File: src/rtl/fetch_unit.sv
// fetch_unit: instruction-fetch stage ahead of the FI/ID register.
// Runs a single-outstanding req/ack handshake to instruction memory, buffers
// returned words in a small {pc,inst} queue, holds the head under decode
// stall, and on redirect flushes the queue and discards any in-flight word.
module fetch_unit #(
    parameter logic [31:0] RESET_PC = 32'h0000_0000,
    parameter int          QDEPTH   = 2
) (
    input  logic        clk,
    input  logic        rst,
    output logic        imem_req,
    output logic [31:0] imem_addr,
    input  logic        imem_ack,
    input  logic [31:0] imem_rdata,
    input  logic        redirect,
    input  logic [31:0] redirect_pc,
    input  logic        stall,
    output logic        inst_valid,
    output logic [31:0] inst,
    output logic [31:0] inst_pc
);

    localparam int          AW    = (QDEPTH > 1) ? $clog2(QDEPTH) : 1;
    localparam logic [AW:0] QFULL = (AW + 1)'(QDEPTH);

    typedef enum logic [1:0] {
        IDLE = 2'd0,
        REQ  = 2'd1,
        DROP = 2'd2
    } state_t;

    state_t        state;
    logic [31:0]   fetch_pc;
    logic [31:0]   drop_addr;
    logic [31:0]   q_pc   [QDEPTH];
    logic [31:0]   q_inst [QDEPTH];
    logic [AW-1:0] wr_ptr;
    logic [AW-1:0] rd_ptr;
    logic [AW:0]   count;
    logic [AW:0]   count_after_pop;
    logic [AW:0]   count_next;
    logic          ack;
    logic          push;
    logic          pop;
    logic          space_idle;
    logic          space_req;
    logic [31:0]   target_pc;

    // Instruction addresses are word aligned; low bits of a target are dropped.
    function automatic logic [31:0] word_align(input logic [31:0] pc);
        return pc & 32'hFFFF_FFFC;
    endfunction

    // Handshake qualification, queue occupancy arithmetic and space decisions.
    // Space is judged after this cycle's pop; the outstanding request is not
    // counted, so a push can never land on a full queue.
    always_comb begin
        ack             = imem_req && imem_ack;
        pop             = inst_valid && !stall && !redirect;
        push            = (state == REQ) && ack && !redirect;
        count_after_pop = count - {{AW{1'b0}}, pop};
        count_next      = count_after_pop + {{AW{1'b0}}, push};
        space_idle      = (count_after_pop < QFULL);
        space_req       = (count_next < QFULL);
        target_pc       = word_align(redirect_pc);
    end

    // Queue head drives the decode side directly from storage registers;
    // nop and zero PC are presented whenever the queue is empty.
    assign inst_valid = (count != '0);
    assign inst       = inst_valid ? q_inst[rd_ptr] : 32'h0;
    assign inst_pc    = inst_valid ? q_pc[rd_ptr]   : 32'h0;

    // While dropping, the abandoned request keeps its original address.
    assign imem_addr  = (state == DROP) ? drop_addr : fetch_pc;

    // Fetch FSM: owns the request line and the fetch PC.
    always_ff @(posedge clk or negedge rst) begin
        if (!rst) begin
            state    <= IDLE;
            imem_req <= 1'b0;
            fetch_pc <= RESET_PC;
        end else begin
            case (state)
                IDLE: begin
                    if (redirect) begin
                        state    <= REQ;
                        imem_req <= 1'b1;
                        fetch_pc <= target_pc;
                    end else if (space_idle) begin
                        state    <= REQ;
                        imem_req <= 1'b1;
                    end
                end
                REQ: begin
                    if (redirect) begin
                        // Completed word is discarded; an uncompleted one must
                        // still be waited out before the target is requested.
                        fetch_pc <= target_pc;
                        if (!ack) begin
                            state <= DROP;
                        end
                    end else if (ack) begin
                        fetch_pc <= fetch_pc + 32'd4;
                        if (!space_req) begin
                            state    <= IDLE;
                            imem_req <= 1'b0;
                        end
                    end
                end
                DROP: begin
                    if (redirect) begin
                        fetch_pc <= target_pc;
                    end
                    if (ack) begin
                        state <= REQ;
                    end
                end
                default: begin
                    state    <= IDLE;
                    imem_req <= 1'b0;
                end
            endcase
        end
    end

    // Remember the address of a request abandoned by a redirect.
    always_ff @(posedge clk) begin
        if ((state == REQ) && redirect && !ack) begin
            drop_addr <= fetch_pc;
        end
    end

    // Queue pointers and occupancy; redirect empties the queue outright.
    always_ff @(posedge clk or negedge rst) begin
        if (!rst) begin
            wr_ptr <= '0;
            rd_ptr <= '0;
            count  <= '0;
        end else if (redirect) begin
            wr_ptr <= '0;
            rd_ptr <= '0;
            count  <= '0;
        end else begin
            if (push) begin
                wr_ptr <= wr_ptr + 1'b1;
            end
            if (pop) begin
                rd_ptr <= rd_ptr + 1'b1;
            end
            count <= count_next;
        end
    end

    // Queue storage: capture the returned word with the PC it was fetched from.
    always_ff @(posedge clk) begin
        if (push) begin
            q_pc[wr_ptr]   <= fetch_pc;
            q_inst[wr_ptr] <= imem_rdata;
        end
    end

endmodule

File: config.mk
export PLATFORM = ihp-sg13g2
export DESIGN_NAME = fetch_unit
export DESIGN_NICKNAME = d
export VERILOG_FILES = /design/src/rtl/fetch_unit.sv
export SDC_FILE = /design/constraint.sdc
export NUM_CORES = 1
export LEC_CHECK = 0
export BUFFER_PORTS_ARGS = -buffer_cell sg13g2_buf_2
export CAP_MARGIN = 30
export CORE_MARGIN = 20
export CORE_UTILIZATION = 45
export CTS_CLUSTER_SIZE = 8
export DETAILED_ROUTE_END_ITERATION = 12
export PLACE_DENSITY_LB_ADDON = 0.05
export SLEW_MARGIN = 15
export SYNTH_ARGS = -nofsm -noshare
export SYNTH_HDL_FRONTEND = slang
export SYNTH_SLANG_ARGS = --single-unit
File: constraint.sdc
create_clock -name clk -period 2.2 [get_ports clk]
set_input_delay 0.33 -clock clk [delete_from_list [all_inputs] [get_ports clk]]
set_output_delay 0.33 -clock clk [all_outputs]
set_load 0.02 [all_outputs]
=== Word-level counts from Yosys, hierarchy flattened ===
Memories as Yosys holds them, arrays and structs flattened.
Cells that the tools add are included.

* Add/sub/neg operators: 5
* Order comparisons: 2
* Equality and inequality tests: 11
* Muxes and demuxes: 28
* Bitwise gates (word level): 1
* Reductions and logical operators: 19

{| class="wikitable"
|+ Operators by type and width
! cell !! count
|-
| $mux 32 || 6
|-
| $pmux 32 s2 || 1
|-
| $add 32x3->32 const B || 1
|-
| $mux 2 || 8
|-
| $ne 3x3->1 const B || 4
|-
| $mux 1 || 11
|-
| $reduce_and 5->1 || 2
|-
| $ne 2x2->1 const B || 4
|-
| $reduce_bool 2->1 || 4
|-
| $logic_and 1x1->1 || 7
|-
| $pmux 2 s3 || 1
|-
| $lt 2x2->1 const B || 2
|-
| $logic_not 1->1 || 3
|-
| $pmux 1 s3 || 1
|-
| $reduce_and 3->1 || 1
|-
| $add 1x1->1 const B || 2
|-
| $add 2x1->2 || 1
|-
| $eq 2x1->1 const B || 1
|-
| $eq 2x2->1 const B || 1
|-
| $logic_not 2->1 || 1
|-
| $ne 2x1->1 const B || 1
|-
| $reduce_or 2->1 || 1
|-
| $sub 2x1->2 || 1
|-
| $not 1->1 || 1
|}

* Bits in registers: 71
* RAM bits: 128
* Bits of input ports: 69
* Output and inout bits: 98
* Logic and storage cells: 75
* Memories kept: 2

{| class="wikitable"
|+ Memory list
! memory !! words !! width !! read ports !! clocked after memory_dff !! wr ports !! RTL line !! RTL
|-
| q_inst || 2 || 32 || 1 || 0 || 1 || 36 || <nowiki>logic [31:0] q_inst [QDEPTH];</nowiki>
|-
| q_pc || 2 || 32 || 1 || 0 || 1 || 35 || <nowiki>logic [31:0] q_pc [QDEPTH];</nowiki>
|}

=== Depth between registers and ports, before layout ===
* Depth in word-level cells: 10
* Mapped depth: 8
* Gate-level depth less buffers: 4

=== Worst setup path before layout ===
No wires, ideal clock.

* Path type: register to output
* Start: register state[1]
* End: output imem_addr[11]
* Arrival: 1.008 ns
* Required time: 1.870 ns
* Slack: 0.862 ns
* Cell stages (with the launch flop): 7
* Path buffers: 4
* Cells stage by stage: dfrbpq_1 buf_2 nor2b_1 buf_1 buf_1 buf_1 o21ai_1

* Longest elaborated chain between the ends: 2

{| class="wikitable"
|+ RTL lines
! item !! RTL line !! RTL
|-
| start: declaration || 32 || <nowiki>state_t state;</nowiki>
|-
| start signal: assignment || 80 || <nowiki>state <= IDLE;</nowiki>
|-
| start signal: assignment || 87 || <nowiki>state <= REQ;</nowiki>
|-
| start signal: assignment || 91 || <nowiki>state <= REQ;</nowiki>
|-
| $eq 2x2->1 || 75 || <nowiki>assign imem_addr = (state == DROP) ? drop_addr : fetch_pc;</nowiki>
|-
| $mux 32 || 75 ||
|-
| end: declaration || 12 || <nowiki>output logic [31:0] imem_addr,</nowiki>
|}

Every way passes these cells.

=== Worst setup path in the final report ===
* Start: register state[1]
* End: output imem_addr[17]

The elaborated chain is that of the path after synthesis.

==> results_dict.tcl <==
set metrics [dict create \
    crit_start "state[1]$_DFFE_PN0P_" \
    power.leakage_uw 1.143 \
    fin_ws_ps 243.7 \
    worstSetupEndpoint "imem_addr[17]" \
    layout_worst_path_cycle_share_pct 88.92 \
    slew_violations 0 \
    path_buf_inv 4 \
    r2r_setup_slack_ps 630 \
    yosysWarnings 1 \
    nNetsFinal 1414 \
    final_layout_size_suffix_gt1_share_pct 17.34 \
    path_class "flip-flop to primary output" \
    worst_pin_slew_ps 449.9 \
    vias 7642 \
    wl_metal3_um 17740 \
    fp-row-count 51 \
    clock_skew_ps 4.807 \
    via_per_inst 5.686 \
    grt_overflow_total 0 \
    antenna_found_initial 0 \
    power.density_mw_per_mm2 681.8 \
    path_depth 6 \
    finalCriticalPeriod_ps 1956 \
    die_width_um 239.2 \
    netlist.area_leader.share_pct 52.41 \
    dpl_cell_area_mm2 0.02054 \
    postCtsSetupBuffers 0 \
    diodes 0 \
    slew-limit-headroom_pct 82.06 \
    path_max_fanout 8 \
    synth_largest_area_cell "dfrbpq_1" \
    core_mm2 0.03831 \
    grt_pass1_vias 8230 \
    grtUsagemetal4_pct 0 \
    critPathSlowestCell "buf_1" \
    synth_area_leaders "dfrbpq_1 52%, mux2_1 17%, a21oi_1 3.9%" \
    clock_path_buffers 3 \
    drv_fanout 1 \
    reg2reg_from "state[1]$_DFFE_PN0P_" \
    max_clock_freq_mhz 511.2 \
    clock_sinks 191 \
    root_buffer "buf_8" \
    numCtsBuffers 49 \
    cp-end-kind "primary output" \
    wl_metal2_um 19190 \
    cts_resized 0 \
    ys_seq_area_share_pct 52.41 \
    netSwitchingFraction_pct 26.33 \
    firstDrtPassIters 4 \
    drt_drc_violations_left 0 \
    maxCapViolCount 0 \
    combPwrFrac_pct 27.8 \
    crit_path_frequent_cell "buf_1" \
    wl_um 37530 \
    rsz0062_at_grt "false" \
    p_seq_share_pct 50.7 \
    cts.clk_slew.worst_paths_ps 30 \
    place.gp.congestion 0.5318 \
    cpLargestDelayFamily "buffers and inverters" \
    hold_buffers 0 \
    avgSynthCellArea_um2 18.69 \
    numPortBuffers 160 \
    p_switching_uw 3957 \
    p_int_uw 11070 \
    ioPinCount 167 \
    final_util_pct 57.54 \
    arrival_ps 1630 \
    final_cell_area_mm2 0.02205 \
    busiest_layer "Metal2" \
    outcome "complete, but fails checks" \
    fp.dieH_um 239.2 \
    metal4_length_um 605 \
    power_uw 15030 \
    dp_hpwl_um 28890 \
    yosysUniqueCellTypes 32 \
    nWellTaps 0 \
    grt_pass1_wl_um 57490 \
    setup_viol 0 \
    fin_tns_setup_ps 0 \
    synthCells 955 \
    max_stage_delay_ps 260 \
    grt_use_total_pct 8.641 \
    wl_per_cell_um 27.93 \
    critical_path_required_ps 1870 \
    failed_checks "fanout limit" \
    hold_viol 0 \
    insertion_delay_ps 370 \
    cts_tree "done" \
    place_ws_ps 429.1 \
    grt.metal2_usage_pct 20.51 \
    grt_start_max_net_pins 17 \
    path_cells "buf_1 > nor2b_1 > buf_1 > buf_1 > mux2_1 > buf_2" \
    rr_endpoint "fetch_pc[11]$_DFFE_PN0P_" \
    reg2regPathDepth 7 \
    syn_area_mm2 0.01785 \
    htreeDepth 5 \
    min_path_type "input port to flip-flop" \
    drt_iter0_markers 298 \
    ir_drop_mv 10.29 \
    ys_ff_latch 191 \
    ant_nets 0 \
    start_util_pct 46.60 \
    cp-start-kind "flip-flop" \
    power_frac_clock_pct 21.5 \
    die-area_mm2 0.05721 \
    hold_depth 3 \
    syn2layout_area_growth_pct 23.48 \
    grt.metal3_usage_pct 14.64 \
]
[kinds of logic after synthesis]
family / after synthesis / share of synthesized area, %
XOR/XNOR: 3 / 0.2439
buffers and inverters: 129 / 6.088
multiplexers: 170 / 17.28
flip-flops: 191 / 52.41
other: 2 / 0.08130
AO/OA/AOI/OAI: 152 / 8.371
AND/OR/NAND/NOR: 308 / 15.53
[worst register-to-register path: cells and delay by family, from the launching register on]
family | cells | stage delay, ps
simple gates | 3 | 650
buf+inv | 3 | 580
flops | 1 | 170
compound gates | 1 | 40
[power by group through the flow]
stage	clock network [uW]	registers [uW]	logic, uW
2_1_floorplan	0	7320	3160
3_3_place_gp	0	7650	4140
3_5_place_dp	0	7670	4190
4_1_cts	3290	7630	4230
5_1_grt	3430	7770	4610
6_report	3240	7620	4170
[through the flow]
step	instances	hold WS, ps
6_report	1344	142.8
5_1_grt	1344	109.6
4_1_cts	1344	118.1
3_5_place_dp	1294	309.7
3_3_place_gp	1294	308.1
2_1_floorplan	1111	299.0
[how the worst min path moves through the flow]
stage / from / end / slack, ps
finish: redirect_pc[17] / fetch_pc[17]$_DFFE_PN0P_ / 140
global route: imem_rdata[16] / q_inst[0][16]$_DFFE_PP_ / 110
global placement: drop_addr[27]$_DFFE_PP_ / drop_addr[27]$_DFFE_PP_ / 310
CTS: imem_rdata[27] / q_inst[1][27]$_DFFE_PP_ / 120
floorplan: drop_addr[11]$_DFFE_PP_ / drop_addr[11]$_DFFE_PP_ / 300
detailed placement: drop_addr[25]$_DFFE_PP_ / drop_addr[25]$_DFFE_PP_ / 310
[synthesized netlist by cell type, drive strengths merged]
| library cell | number |
|---|---|
| dfrbpq | 191 |
| mux2 | 170 |
| buf | 103 |
| nand2 | 89 |
| a21oi | 76 |
| nand2b | 67 |
| o21ai | 41 |
| nor2 | 29 |
| inv | 26 |
| nand3 | 24 |
| nor3 | 23 |
| nor4 | 19 |
| nand4 | 16 |
| a22oi | 14 |
| a21o | 13 |
| a221oi | 8 |
| and2 | 8 |
| and4 | 7 |
| or3 | 7 |
| nor2b | 6 |
| or4 | 6 |
| and3 | 3 |
| or2 | 3 |
| xnor2 | 3 |
| nand3b | 1 |
| tiehi | 1 |
| tielo | 1 |
[state kept, by name, indices dropped and copies added, names as in the netlist]
signal,count
q_inst,64
q_pc,60
drop_addr,30
fetch_pc,30
count,2
state,2
imem_req,1
rd_ptr,1
wr_ptr,1
[layer usage]
layer,part of all wire [%],vias to the layer above
Metal1,-,4098
Metal4,1.6,0
Metal2,51,3448
Metal3,47,96
Metal5,0,-
[placed cells by master, fill, tap and decap left out, types with 7 or more instances in the layout]
master    count
nand4_1      16
buf_16       16
nor2_1       29
nand2_1      89
mux2_1      170
buf_1       104
a221oi_1      8
or3_1         7
nor3_1       22
nor4_1       18
o21ai_1      41
nand2b_1     67
tiehi       154
and4_1        7
nand3_1      24
a21oi_1      76
and2_1        8
a22oi_1      14
buf_2       174
a21o_1       13
inv_1        27
buf_8        38
dfrbpq_1    191
[area by class of cell]
class	instances	area [um^2]
sequential	191	9357
tie	158	1147
timing repair buffer	286	2495
multi-input combinational	633	7395
clock buffer	49	1504
fill	2091	16260
clock inverter	1	5.443
inverter	26	141.5
Power figures use the tool's default switching activity.
